**src/rtl/pe_pkg.sv**
```systemverilog
// pe_pkg: shared types and constants for the PE result drain.
package pe_pkg;

   typedef enum logic [1:0] {
      IDLE  = 2'd0,
      FILL  = 2'd1,
      ACCUM = 2'd2,
      DRAIN = 2'd3
   } state_t;

   // PE input-to-output offset minus the sampling edge; loaded as the FILL count
   localparam int PIPE_LAT   = 2;
   localparam int DEFAULT_BW = 8;

endpackage

```
**src/rtl/pe_snapshot_bank.sv**
```systemverilog
// pe_snapshot_bank: N_PE x W register bank, loaded all at once, read one word at a time.
module pe_snapshot_bank #(
   parameter int N_PE = 4,
   parameter int W    = 16,
   localparam int IDX_W = (N_PE > 1) ? $clog2(N_PE) : 1
)(
   input  logic              i_clock,
   input  logic              i_reset_n,
   input  logic              i_load,
   input  logic [N_PE*W-1:0] i_data,
   input  logic [IDX_W-1:0]  i_rd_idx,
   output logic [W-1:0]      o_rd_data
);

   logic [W-1:0] bank_r [N_PE];
   logic [W-1:0] rd_data_s;

   // Capture every PE word in the same cycle
   always_ff @(posedge i_clock or negedge i_reset_n) begin
      if (!i_reset_n) begin
         for (int k = 0; k < N_PE; k++) begin
            bank_r[k] <= '0;
         end
      end else if (i_load) begin
         for (int k = 0; k < N_PE; k++) begin
            bank_r[k] <= i_data[k*W +: W];
         end
      end
   end

   // Read mux; an out-of-range index reads zero
   always_comb begin
      rd_data_s = '0;
      for (int k = 0; k < N_PE; k++) begin
         rd_data_s = (i_rd_idx == IDX_W'(k)) ? bank_r[k] : rd_data_s;
      end
   end

   assign o_rd_data = rd_data_s;

endmodule

```
**src/rtl/pe_result_drain.sv**
```systemverilog
// pe_result_drain: snapshots a PE row before and after each tile and streams per-PE deltas.
// Optional macro PE_DRAIN_START_ERR_EN adds the sticky o_start_err port.
module pe_result_drain
   import pe_pkg::*;
#(
   parameter int BW    = DEFAULT_BW,
   parameter int N_PE  = 4,
   parameter int LEN_W = 8,
   localparam int RW    = 2*BW,
   localparam int IDX_W = (N_PE > 1) ? $clog2(N_PE) : 1
)(
   input  logic               i_clock,
   input  logic               i_reset_n,
   input  logic [N_PE*RW-1:0] i_pe_results,
   input  logic               i_start,
   input  logic [LEN_W-1:0]   i_len,
   output logic               o_busy,
   output logic               o_valid,
   input  logic               i_ready,
   output logic [RW-1:0]      o_data,
   output logic [IDX_W-1:0]   o_index,
`ifdef PE_DRAIN_START_ERR_EN
   output logic               o_start_err,
`endif
   output logic               o_last
);

   localparam int CNT_W = (LEN_W > 2) ? LEN_W : 2;

   state_t           state_r;
   state_t           state_nxt_s;
   logic [CNT_W-1:0] cnt_r;
   logic [LEN_W-1:0] len_r;
   logic [IDX_W-1:0] idx_r;
   logic             cnt_expire_s;
   logic             busy_s;
   logic             valid_s;
   logic             last_s;
   logic             xfer_s;
   logic             base_load_s;
   logic             final_load_s;
   logic [RW-1:0]    base_word_s;
   logic [RW-1:0]    final_word_s;

   assign cnt_expire_s = (cnt_r <= CNT_W'(1));
   assign xfer_s       = valid_s && i_ready;

   // State register
   always_ff @(posedge i_clock or negedge i_reset_n) begin
      if (!i_reset_n) begin
         state_r <= IDLE;
      end else begin
         state_r <= state_nxt_s;
      end
   end

   // Next-state logic; i_start only matters in IDLE
   always_comb begin
      state_nxt_s = state_r;
      case (state_r)
         IDLE: begin
            if (i_start) state_nxt_s = FILL;
            else         state_nxt_s = IDLE;
         end
         FILL: begin
            if (cnt_expire_s) state_nxt_s = (len_r == '0) ? DRAIN : ACCUM;
            else              state_nxt_s = FILL;
         end
         ACCUM: begin
            if (cnt_expire_s) state_nxt_s = DRAIN;
            else              state_nxt_s = ACCUM;
         end
         DRAIN: begin
            if (xfer_s && last_s) state_nxt_s = IDLE;
            else                  state_nxt_s = DRAIN;
         end
         default: state_nxt_s = IDLE;
      endcase
   end

   // Output and load-enable decode; a zero-length tile loads both banks together
   always_comb begin
      busy_s       = (state_r != IDLE);
      valid_s      = (state_r == DRAIN);
      last_s       = valid_s && (idx_r == IDX_W'(N_PE - 1));
      base_load_s  = (state_r == FILL) && cnt_expire_s;
      final_load_s = ((state_r == FILL) || (state_r == ACCUM)) && cnt_expire_s;
   end

   // Tile length latch, wait counter and drain index
   always_ff @(posedge i_clock or negedge i_reset_n) begin
      if (!i_reset_n) begin
         len_r <= '0;
         cnt_r <= '0;
         idx_r <= '0;
      end else begin
         case (state_r)
            IDLE: begin
               if (i_start) begin
                  len_r <= i_len;
                  cnt_r <= CNT_W'(PIPE_LAT);
               end
            end
            FILL, ACCUM: begin
               if (cnt_expire_s) cnt_r <= CNT_W'(len_r);
               else              cnt_r <= cnt_r - CNT_W'(1);
            end
            DRAIN: begin
               if (xfer_s) idx_r <= last_s ? '0 : idx_r + IDX_W'(1);
            end
            default: begin
               cnt_r <= '0;
               idx_r <= '0;
            end
         endcase
      end
   end

   pe_snapshot_bank #(.N_PE(N_PE), .W(RW)) u_base_bank (
      .i_clock   (i_clock),
      .i_reset_n (i_reset_n),
      .i_load    (base_load_s),
      .i_data    (i_pe_results),
      .i_rd_idx  (idx_r),
      .o_rd_data (base_word_s)
   );

   pe_snapshot_bank #(.N_PE(N_PE), .W(RW)) u_final_bank (
      .i_clock   (i_clock),
      .i_reset_n (i_reset_n),
      .i_load    (final_load_s),
      .i_data    (i_pe_results),
      .i_rd_idx  (idx_r),
      .o_rd_data (final_word_s)
   );

`ifdef PE_DRAIN_START_ERR_EN
   logic start_err_r;

   // Sticky record of a start pulse that arrived while busy
   always_ff @(posedge i_clock or negedge i_reset_n) begin
      if (!i_reset_n) begin
         start_err_r <= 1'b0;
      end else if (i_start && busy_s) begin
         start_err_r <= 1'b1;
      end
   end

   assign o_start_err = start_err_r;
`endif

   // Modular difference handles accumulator wrap inside a tile
   assign o_data  = final_word_s - base_word_s;
   assign o_busy  = busy_s;
   assign o_valid = valid_s;
   assign o_index = idx_r;
   assign o_last  = last_s;

endmodule
```
**config.mk**
```make
export PLATFORM = ihp-sg13g2
export DESIGN_NAME = pe_result_drain
export DESIGN_NICKNAME = d
export VERILOG_FILES = /design/src/rtl/pe_pkg.sv /design/src/rtl/pe_snapshot_bank.sv /design/src/rtl/pe_result_drain.sv
export SDC_FILE = /design/constraint.sdc
export NUM_CORES = 1
export LEC_CHECK = 0
export BUFFER_PORTS_ARGS = -buffer_cell sg13g2_buf_2
export CAP_MARGIN = 20
export CORE_ASPECT_RATIO = 0.6
export CORE_UTILIZATION = 35
export CTS_CLUSTER_SIZE = 6
export DETAILED_ROUTE_END_ITERATION = 16
export GPL_ROUTABILITY_DRIVEN = 0
export PLACE_DENSITY = 0.53
export REMOVE_ABC_BUFFERS = 1
export SLEW_MARGIN = 20
export SYNTH_ARGS = -nofsm -noshare
export SYNTH_HDL_FRONTEND = slang
export SYNTH_SLANG_ARGS = --single-unit
```
**constraint.sdc**
```tcl
create_clock -name i_clock -period 2 [get_ports i_clock]
set_clock_uncertainty 0.1 [all_clocks]
set_input_delay 0.1 -clock i_clock [delete_from_list [all_inputs] [get_ports i_clock]]
set_output_delay 0.1 -clock i_clock [all_outputs]
set_load 0.02 [all_outputs]
```
After elaboration in Yosys (flattened, before gate mapping):

Cells that the tools add are included.

* register bits: 148
* input bits: 76
* output and inout port bits: 21
* logic and storage cells: 56

* add/sub/neg operators: 3
* $lt $le $gt $ge: 1
* eq/ne operators: 7
* multiplexer cells: 18
* reductions and logical operators: 15

Operators by type and width (number)
* 16-bit two-way mux: 8
* 8-bit two-way mux: 2
* 8-bit one-hot mux with 2 select lines: 1
* 16-bit subtractor: 1
* 2-bit equality test (second input constant): 4
* 8-bit by 1-bit less-or-equal comparator with 1-bit output (second input constant): 1
* 8-bit logical NOT: 1
* 2-bit one-hot mux with 4 select lines: 1
* 8-bit by 1-bit subtractor with 8-bit output (second input constant): 1
* 2-bit two-way mux: 3
* 2-bit AND reduction: 3
* 1-bit logical AND: 5
* 2-bit by 1-bit equality test with 1-bit output (second input constant): 2
* 2-bit logical NOT: 2
* 2-bit nonzero test: 2
* 1-bit two-way mux: 3
* 2-bit by 1-bit adder with 2-bit output (second input constant): 1
* 2-bit != test (second input constant): 1
* 2-bit OR reduction: 1
* 1-bit logical OR: 1

Longest topological paths before layout:

Gate-level depths: netlist (run 1).

* word-level depth: 6
* depth in mapped cells: 14
* gate-level depth less buffers: 11

Modules after synthesis:

Synthesis (run 1) repeated with hierarchy kept, for this count alone.

* cells, all modules: 547
* area, all modules: 13540.7 sq um

Modules (own cells, without submodules)
* pe_snapshot_bank: times used 2, cells each 155, area each 5209.1 sq um, sequential area each 3135.3 sq um
* pe_result_drain: times used 1, cells each 237, area each 3122.4 sq um, sequential area each 979.8 sq um

Worst setup path after synthesis (run 1):

Ideal clock, no wire load.

* path kind: reg-to-output
* start: reg idx_r[0], in the netlist o_index[0]
* end: out o_data[14]
* arrival: 1.901 ns
* data required time: 1.800 ns
* path slack: -0.101 ns
* stages on the path, launching flop included: 13
* buffers on the path: 1
* cells stage by stage: dfrbpq_1 > buf_16 > mux4_1 > nor2b_2 > nor2_2 > a221oi_1 > nand4_1 > nand4_1 > nand3_1 > o21ai_1 > nand2_2 > o21ai_1 > xnor2_1

* cells in the longest elaborated chain, start to end: 6
* elaborated cells between the ends (all ways): 13
* classes of those cells: add/sub: 1; eq/ne: 3; mux: 8; reduce/logical: 1

Ends and longest elaborated chain
* from (decl): RTL line pe_result_drain.sv:34 `logic [IDX_W-1:0] idx_r;`
* from (signal assigned): RTL line pe_result_drain.sv:109 `if (xfer_s) idx_r <= last_s ? '0 : idx_r + IDX_W'(1);`
* 2-bit logical NOT: RTL line pe_snapshot_bank.sv:35 `rd_data_s = (i_rd_idx == IDX_W'(k)) ? bank_r[k] : rd_data_s;`
* 16-bit two-way mux (4 in a row): RTL line pe_snapshot_bank.sv:35
* 16-bit subtractor *: RTL line pe_result_drain.sv:153 `assign o_data = final_word_s - base_word_s;`
* to (decl): RTL line pe_result_drain.sv:20 `output logic [RW-1:0] o_data,`

Every way passes the cells marked *; elsewhere a longest branch is shown, timed or not.

Final worst setup path (run 1):

* start: reg idx_r[1], in the netlist o_index[1]
* end: out o_data[15]

The elaborated chain is that of the path after synthesis.

==> summary.md, run 1 <==
| Metric | Value |
|---|---|
| WP data required | `1800 ps` |
| Routed wire per std cell | `28.86 um` |
| Slew HR | `0.8751` |
| Worst skew pair latency | `370 ps` |
| TritonCTS Buffers | `49` |
| Post-synth top flop | `dfrbpq_1` |
| Mapped Area | `13120 um^2` |
| Max-fanout violation count | `1` |
| Drt total wl | `26.30 mm` |
| Failing checks | `max-fanout violations, negative setup slack` |
| DRC Markers | `0` |
| Final Cycle Share | `1.282` |
| RSZ-0062 raised after global routing | `true` |
| Flip-flop and latch area | `7254 um^2` |
| Worst slew pin tran | `313.1 ps` |
| Worst Path Max Fanout | `5` |
| Synth cell types | `30` |
| Post-route minimum period | `2563 ps` |
| Max Cap Violations | `0` |
| Hold Slack | `roughly 190 ps` |
| CTS Sinks | `between 100 and 150` |
| Setup crit end kind | `output pin` |
| WP data arrival | `roughly 2400 ps` |
| DIE HEIGHT | `185.0 um` |
| Post-synth top cells | `dfrbpq_1 (148), mux2_1 (138), mux4_1 (33), o21ai_1 (25), buf_1 (21)` |
| Starting Density | `0.3567` |
| Slew Limit Fails | `0` |
| Detailed Routing Iterations Pass 1 | `4` |
| Cells after Synth | `527` |
| # IOs | `97` |
| Placement row count | `39` |
| Cells after DPL | `756` |
| Layout cell share with drive strength beyond 1 | `0.2097` |
| Mean Syn Cell Area | `between 20 and 25 um^2` |
| Hold WC Path Type | `in2reg` |
| First-pass GRT wire length | `about 41 mm` |
| Via count | `5220` |
| Tapcells | `0` |
| Clock buffer depth | `3` |
| Reg clk slew, reported paths | `30 ps` |
| Status | `complete, but fails checks` |
| Remaining antenna violation count | `0` |
| Share of the synthesized area in the top cell type | `0.5525` |
| Core area | `approximately 37000 um^2` |
| Multi-input gate area | `5452 um^2` |
| Post-synthesis sequential area ratio | `0.5525` |
| Iter 0 DRT Violations | `between 200 and 250` |
| Die width | `around 280 um` |
| H-tree Lvls | `5` |
| Largest net degree at the start of global routing | `17` |
| Setup ws final | `-563.5 ps` |
| Synth area leader | `dfrbpq_1` |
| Via/cell ratio | `5.730` |
| CP Class | `reg2out` |
| CTS root buf | `buf_8` |
| Input/output buffers | `96` |
| CP Launch Type | `flip-flop` |
| Area contributors post-synth | `dfrbpq_1 (55%), mux2_1 (19%), mux4_1 (9.6%)` |
| Most used standard cell by instance count after synthesis | `dfrbpq_1` |
| Grt ovf | `0` |
| Area Growth Syn to Fin | `36.76%` |
| Fmax | `390.1 MHz` |
| GR Util All Layers | `0.06781` |
| Synthesized flop and latch total | `148` |
| Hold Vio Cnt, Final | `0` |
| Die Area | `52720 um^2` |
| Layout Cells excl Fill | `between 900 and 1000` |
| Yosys warning count | `1` |
| Setup violators final | `13` |
| Vias in the first global route | `6021` |
| # diodes | `0` |
| Placed wire-length estimate | `20.29 mm` |
| Initial antenna violation count | `0` |
| NumNets Final | `977` |
| CTS tree | `done` |
| Fillers | `2029` |
state kept, by name, summed over array words and instances, names as in the netlist:
register             flops
u_base_bank.bank_r      64
len_r                    8
state_r                  2
u_final_bank.bank_r     64
o_index                  2
cnt_r                    8
cell type report:
type / instances / share of cell area
clock inverters: 12 / 0.003639
clock buffers: 49 / 0.08381
multi-input cells: 334 / 0.3038
flip-flops and latches: 148 / 0.4042
repair buffers: 352 / 0.1997
inverters: 16 / 0.004954
critical path, cell delays in order, from the launching register on:
cell and delay (ps):
dfrbpq_2 240, buf_8 110, mux4_1 270, nor2b_2 80
buf_2 110, nor4_2 40, o21ai_1 60, nand4_1 130
buf_4 120, nand3_1 40, nand3_1 110, buf_1 100
o21ai_1 160, nand3_1 120, nand4_1 80, xnor2_1 110
buf_2 120
metal layers:
metal / routed length (um) / vias to the layer above / track usage
Metal5: 0 / - / 0
Metal4: 223 / 0 / 0
Metal1: - / 2819 / -
Metal3: 12590 / 33 / 0.1184
Metal2: 13480 / 2368 / 0.1565
placed cells by master (no fill, tap or decap), types with 3 or more instances in the layout:
cell             n
a22oi_1          3
buf_8           39
nor2_1          12
mux4_1          33
buf_16          16
buf_4            7
mux2_1         138
buf_1          154
nand3_1         11
nor3_1           3
a21oi_1          6
a21oi_2          4
inv_1           27
nand4_1          3
nor2b_1         13
nor2b_2          5
o21ai_1         25
xor2_1           9
xnor2_1         18
nand2_1         16
nand2b_1        11
dfrbpq_1       146
nor4_1           3
dlygate4sd3_1   75
and2_1           6
buf_2          110
through the flow:
step | setup TNS [ps] | util | area (um^2) | setup WS [ps]
2_1_floorplan | -116250 | - | 12730 | -1169
3_3_place_gp | -1115 | 0.4047 | 14890 | -343.8
3_5_place_dp | -1752 | 0.4047 | 14890 | -442.3
4_1_cts | -4931 | 0.4872 | 17930 | -608.1
5_1_grt | -6892 | 0.4878 | 17950 | -776.9
6_report | -4248 | 0.4878 | 17950 | -563.5
cell families after synthesis:
kind of cell,Yosys count,synth area share
multiplexers,171,0.2866
flip-flops,148,0.5525
AND/OR/NAND/NOR,94,0.06332
buffers and inverters,45,0.03691
AO/OA/AOI/OAI,42,0.03082
XOR/XNOR,27,0.02986
timing repair:
| action | in CTS | in global routing |
|---|---|---|
| hold buffers | 75 | 0 |
| setup endpoints to repair | 12 | 13 |
| setup buffers | 29 | 4 |
| resized for setup | 22 | 3 |
| endpoints found under the hold margin | 144 | 0 |
| pin swaps | 17 | 7 |
path summary, 6_finish.rpt:
| check | startpoint | end | slack [ps] | cells after the start |
|---|---|---|---|---|
| worst min-delay path | i_len[5] | len_r[5] | 190 | 3 |
| min in group asynchronous | i_reset_n | u_final_bank.bank_r[8] | 280 | 2 |
| worst max register to register | cnt_r[4] | u_base_bank.bank_r[47] | 210 | 6 |
| max in group asynchronous | i_reset_n | u_base_bank.bank_r[11] | 960 | 4 |
| worst min register to register | cnt_r[7] | cnt_r[7] | 190 | 2 |
| worst max-delay path | o_index[1] | o_data[15] | -560 | 16 |
Power of run 1 is left out: the tool's default activity adds up to more than one toggle a clock period on the data nets, which glitch-free logic cannot reach.
==> run 2, diff against run 1 <==
PLACE_DENSITY = 0.51   (was 0.53)
RECOVER_POWER = 25   (was not set)
clock period = 3 ns   (was 2 ns; I/O delays follow)
==> summary.md, run 2 (same netlist as run 1, synthesis figures left out) <==
| Metric | Value |
|---|---|
| Hold WC Path Type | `reg2reg (was in2reg)` |
| Worst Path Max Fanout | `8 (was 5)` |
| Slew Limit Fails | `0 (unchanged)` |
| Hold Slack | `206.6 ps (was 187.4 ps)` |
| WP data arrival | `2530 ps (was 2360 ps)` |
| Setup crit end kind | `output pin (unchanged)` |
| Metal3 Use GR | `0.1227 (was 0.1184)` |
| Final setup TNS | `0 ps (was -4248 ps)` |
| Worst slew pin tran | `368.4 ps (was 313.1 ps)` |
| Clock buffer depth | `3 (unchanged)` |
| Post-route minimum period | `2780 ps` |
| Post-layout util | `0.4611 (was 0.4878)` |
| WP data required | `2750 ps (was 1800 ps)` |
| Status | `complete, but fails checks (unchanged)` |
| Largest registers | `u_base_bank.bank_r: 64 flops, u_final_bank.bank_r: 64 flops (unchanged)` |
| Fmax | `359.7 MHz` |
| Placement row count | `39 (unchanged)` |
| Via count | `4914 (was 5220)` |
| # IOs | `97 (unchanged)` |
| Slew HR | `0.8531 (was 0.8751)` |
| Busiest grt layer | `Metal2 (unchanged)` |
| Max Cap Violations | `0 (unchanged)` |
| CTS tree | `done (unchanged)` |
| CP Class | `reg2out (unchanged)` |
| Final Cycle Share | `0.9267` |
| Initial antenna violation count | `0 (unchanged)` |
| Tapcells | `0 (unchanged)` |
| Drt total wl | `25.80 mm (was 26.30 mm)` |
| Die Area | `52720 um^2 (unchanged)` |
| Via/cell ratio | `6.158 (was 5.730)` |
| # diodes | `0 (unchanged)` |
| CTS Sinks | `148 (unchanged)` |
| CTS root buf | `buf_8 (unchanged)` |
| Most common cell after layout, fill and taps aside | `dfrbpq_1 (was buf_1)` |
| Fillers | `2053 (was 2029)` |
| Starting Density | `0.3567 (unchanged)` |
| Setup violators final | `0 (was 13)` |
| Reg clk slew, reported paths | `30 ps (about the same)` |
| Post-Place Cell Area | `14070 um^2 (was 14890 um^2)` |
| TritonCTS Buffers | `49 (unchanged)` |
| Vias in the first global route | `5635 (was 6021)` |
| Iter 0 DRT Violations | `260 (was 229)` |
| Max-fanout violation count | `1 (unchanged)` |
| Die width | `285.0 um (unchanged)` |
| Placed wire-length estimate | `19.87 mm (was 20.29 mm)` |
| Layout Cell Area excl Fill | `16970 um^2 (was 17950 um^2)` |
| Routed wire per std cell | `32.34 um (was 28.86 um)` |
| Largest net degree at the start of global routing | `17 (unchanged)` |
| Input/output buffers | `96 (unchanged)` |
| Worst skew pair latency | `370 ps (about the same)` |
| Remaining antenna violation count | `0 (unchanged)` |
| Grt ovf | `0 (unchanged)` |
| Detailed Routing Iterations Pass 1 | `4 (unchanged)` |
| Failing checks | `max-fanout violations (was max-fanout violations, negative setup slack)` |
| Layout cell share with drive strength beyond 1 | `0.2080 (was 0.2097)` |
| Metal4 track demand over resource | `0 (unchanged)` |
| GR Util All Layers | `0.06621 (was 0.06781)` |
| DIE HEIGHT | `185.0 um (unchanged)` |
| Flop2flop setup slack | `1090 ps (was 210 ps)` |
| Most frequent cells in the layout | `dfrbpq_1 (146), mux2_1 (138), buf_2 (104) (was buf_1 (154), dfrbpq_1 (146), mux2_1 (138))` |
| First-pass GRT wire length | `39.68 mm (was 41.49 mm)` |
| Core area | `36800 um^2 (unchanged)` |
| Grt Metal2 use | `0.1437 (was 0.1565)` |
| CP Launch Type | `flip-flop (unchanged)` |
| DRC Markers | `0 (unchanged)` |
| Hold Vio Cnt, Final | `0 (unchanged)` |
| H-tree Lvls | `5 (unchanged)` |
| Area Growth Syn to Fin | `29.28% (was 36.76%)` |
| NumNets Final | `864 (was 977)` |
-- run 2: cell count changes in the layout (fill, tap and decap cells not counted), moves of 3 or more --
cell / previous run / this run
a21oi_2: 4 / 0
buf_8: 39 / 36
a21oi_1: 6 / 10
buf_4: 7 / 2
buf_1: 154 / 56
buf_2: 110 / 104
-- run 2: critical path: stages (launching register included) --
cell and delay (ps):
dfrbpq_2 210, buf_8 100, mux4_1 280, nor2b_2 170
nor2_2 40, a221oi_1 200, nand4_1 250, nand3_1 80
nand3_1 160, o21ai_1 210, nand2_2 100, o21ai_1 120
xnor2_1 120, buf_2 120
-- run 2: through the flow --
step | setup slack, ps | instances
floorplan | -168.9 | 498
global placement | 439.2 | 652
detailed placement | 352.5 | 652
CTS | 4.486 | 788
finish | 219.8 | 798
global route | -0.4359 | 798
-- run 2: worst paths after layout --
path / startpoint / endpoint / cells past startpoint
worst max-delay path: o_index[0] / o_data[14] / 13
worst min-delay path: cnt_r[7] / cnt_r[7] / 2
worst max register to register: state_r[1] / u_final_bank.bank_r[54] / 5
worst min register to register: cnt_r[7] / cnt_r[7] / 2
max in group asynchronous: i_reset_n / u_base_bank.bank_r[38] / 5
min in group asynchronous: i_reset_n / o_index[0] / 2
-- run 2: final cells by class --
cell class	instances	area [um^2]	share of cell area
Inverter	16	87.09	0.005133
Clock inverter	12	65.32	0.003850
Timing Repair Buffer	239	2658	0.1567
Sequential cell	148	7254	0.4275
Multi-Input combinational cell	334	5398	0.3181
Clock buffer	49	1504	0.08865
-- run 2: metal layers --
metal	part of all wire	routed length, um
Metal2	0.48	12510
Metal3	0.51	13130
Metal4	0.0060	154
Metal5	0	0
-- run 2: what timing repair did --
item	in CTS	in global routing
hold buffers	74	0
pin swaps	1	7
setup buffers	1	10
gates resized for setup	2	10
setup endpoints to repair	1	5
hold endpoints to repair	141	0
Power of run 2 is left out for the same reason.
==> run 3, diff against run 2 <==
BUFFER_PORTS_ARGS = not set   (was -buffer_cell sg13g2_buf_2)
CELL_PAD_IN_SITES_DETAIL_PLACEMENT = 1   (was not set)
CELL_PAD_IN_SITES_GLOBAL_PLACEMENT = 2   (was not set)
DONT_BUFFER_PORTS = 1   (was not set)
PLACE_DENSITY = 0.61   (was 0.51)
==> summary.md, run 3 (same netlist as run 1, synthesis figures left out) <==
| Metric | Value |
|---|---|
| Max Cap Violations | `0 (unchanged)` |
| Most used cell, CP | `o21ai_1` |
| Hold Vio Cnt, Final | `0 (unchanged)` |
| Max-fanout violation count | `1 (unchanged)` |
| Hold EP | `len_r[1] (was cnt_r[7])` |
| Routed wire per std cell | `38.11 um (was 32.34 um)` |
| Setup violators final | `0 (unchanged)` |
| Reg clk slew, reported paths | `30 ps (about the same)` |
| Worst-case reg-to-reg path depth | `6 (was 5)` |
| NumNets Final | `787 (was 864)` |
| Placed wire-length estimate | `18.59 mm (was 19.87 mm)` |
| Crit path max-delay family | `simple AND/OR/NAND/NOR gates (unchanged)` |
| Slew Limit Fails | `0 (unchanged)` |
| Worst Path Max Fanout | `6 (was 8)` |
| CP Launch Type | `flip-flop (unchanged)` |
| Hold WC Path Type | `in2reg (was reg2reg)` |
| Metal3 wire len | `13.94 mm (was 13.13 mm)` |
| Fmax | `361.8 MHz (was 359.7 MHz)` |
| WP data arrival | `2510 ps (was 2530 ps)` |
| First-pass GRT wire length | `39.92 mm (was 39.68 mm)` |
| Setup ws final | `235.8 ps (was 219.8 ps)` |
| DIE HEIGHT | `185.0 um (unchanged)` |
| HP Start | `i_len[1] (was cnt_r[7])` |
| Worst skew pair latency | `370 ps (about the same)` |
| Status | `complete, but fails checks (unchanged)` |
| Layout Cell Area excl Fill | `16310 um^2 (was 16970 um^2)` |
| Largest net degree at the start of global routing | `80 (was 17)` |
| Area Growth Syn to Fin | `24.25% (was 29.28%)` |
| Via count | `4758 (was 4914)` |
| DRC Markers | `0 (unchanged)` |
| Most frequent cells in the layout | `dfrbpq_1 (146), mux2_1 (138), dlygate4sd3_1 (78) (was dfrbpq_1 (146), mux2_1 (138), buf_2 (104))` |
| Most common cell after layout, fill and taps aside | `dfrbpq_1 (unchanged)` |
| Largest registers | `u_base_bank.bank_r: 64 flops, u_final_bank.bank_r: 64 flops (unchanged)` |
| Worst slew pin tran | `368.7 ps (was 368.4 ps)` |
| Via/cell ratio | `6.599 (was 6.158)` |
| TritonCTS Buffers | `49 (unchanged)` |
| Critical R2R Capture | `u_base_bank.bank_r[43] (was u_final_bank.bank_r[54])` |
| # diodes | `0 (unchanged)` |
| Post-route minimum period | `2764 ps (was 2780 ps)` |
| Metal4 WL | `37 um (was 154 um)` |
| CTS Sinks | `148 (unchanged)` |
| Input/output buffers | `0 (was 96)` |
| Post-Place Cell Area | `13160 um^2 (was 14070 um^2)` |
| Metal2 wire length | `13.50 mm (was 12.51 mm)` |
| Tapcells | `0 (unchanged)` |
| CTS tree | `done (unchanged)` |
| Post-layout util | `0.4431 (was 0.4611)` |
| Placement row count | `39 (unchanged)` |
| Final Cycle Share | `0.9214 (was 0.9267)` |
| Starting Density | `0.3567 (unchanged)` |
| GR Util All Layers | `0.06697 (was 0.06621)` |
| # IOs | `97 (unchanged)` |
| Cell breakdown of the critical path | `buf_8 > mux4_1 > nand2b_1 > a221oi_1 > buf_2 > o21ai_1 > nand4_1 > nand4_1 > nand3_1 > o21ai_1 > nand2_2 > o21ai_1 > xnor2_1 > buf_2 (was buf_8 > mux4_1 > nor2b_2 > nor2_2 > a221oi_1 > nand4_1 > nand3_1 > nand3_1 > o21ai_1 > nand2_2 > o21ai_1 > xnor2_1 > buf_2)` |
| Die Area | `52720 um^2 (unchanged)` |
| Core area | `36800 um^2 (unchanged)` |
| Failing checks | `max-fanout violations (unchanged)` |
| WP data required | `2750 ps (about the same)` |
| Layout cell share with drive strength beyond 1 | `0.1096 (was 0.2080)` |
| Slowest library cell on the worst path | `mux4_1 (unchanged)` |
| Detailed Routing Iterations Pass 1 | `4 (unchanged)` |
| Slowest stage delay, CP | `280 ps (about the same)` |
| Remaining antenna violation count | `0 (unchanged)` |
| Grt ovf | `0 (unchanged)` |
| Post-Place Setup Slack | `236.9 ps (was 352.5 ps)` |
| RSZ-0062 raised after global routing | `true` |
| Hold Slack | `175.6 ps (was 206.6 ps)` |
| Slew HR | `0.8529 (was 0.8531)` |
| Initial antenna violation count | `0 (unchanged)` |
| Clock buffer depth | `3 (unchanged)` |
| CTS root buf | `buf_8 (unchanged)` |
| Reg2reg start | `cnt_r[4] (was state_r[1])` |
| Vias in the first global route | `5416 (was 5635)` |
| Drt total wl | `27.48 mm (was 25.80 mm)` |
| Setup crit end kind | `output pin (unchanged)` |
| Iter 0 DRT Violations | `149 (was 260)` |
| Hold path depth | `2 (unchanged)` |
| CP Class | `reg2out (unchanged)` |
| CP bufs+invs | `3 (was 2)` |
| Flop2flop setup slack | `1050 ps (was 1090 ps)` |
| Die width | `285.0 um (unchanged)` |
| H-tree Lvls | `5 (unchanged)` |
==> run 3: cell count changes in the layout (fill, tap and decap cells not counted) <==
cell	previous run	this run
buf_2	104	17
buf_1	56	61
dlygate4sd3_1	74	78
buf_8	36	38
buf_4	2	1
nand2b_1	10	11
nand2b_2	1	0
==> run 3: metal layers <==
layer   up-vias  part of all wire  global-route usage
Metal2     2301              0.49              0.1440
Metal1     2443                 -                   -
Metal4        0            0.0013                   0
Metal5        -                 0                   0
Metal3       14              0.51              0.1251
==> run 3: layout make-up <==
class / instances / area [um^2]
inverters: 16 / 87.09
clock buffers: 49 / 1504
flip-flops and latches: 148 / 7254
multi-input cells: 334 / 5392
repair buffers: 162 / 2003
fillers: 2239 / 20490
clock inverters: 12 / 65.32
==> run 3: through the flow <==
stage / setup TNS, ps / instances
floorplan: -10850 / 498
global placement: 0 / 548
detailed placement: 0 / 548
CTS: 0 / 688
global route: -25.64 / 721
finish: 0 / 721
==> run 3: worst register-to-register path, stage delays in order (launching register included) <==
cell,delay (ps)
dfrbpq_1,190
nor4_1,280
and2_1,250
nand3b_1,370
buf_1,250
buf_1,230
mux2_1,180
==> run 3: worst max-delay path by stage <==
stage                     startpoint                    end  slack (ps)  cells after the start
after detailed placement  o_index[0]             o_data[14]         240                     13
final                     o_index[0]             o_data[14]         240                     14
after global placement    o_index[0]             o_data[14]         310                     13
after floorplan             cnt_r[4]  u_base_bank.bank_r[0]        -170                      4
after global routing      o_index[0]             o_data[14]         -30                     13
after CTS                 o_index[0]             o_data[14]          20                     13
==> run 3: timing repair <==
item / 4_1_cts / 5_1_grt
hold buffers: 78 / 0
setup endpoints to repair: 4 / 4
gates resized for setup: 3 / 6
endpoints found under the hold margin: 222 / 0
pin swaps: 1 / 3
setup buffers: 1 / 10
Power of run 3 is left out for the same reason.
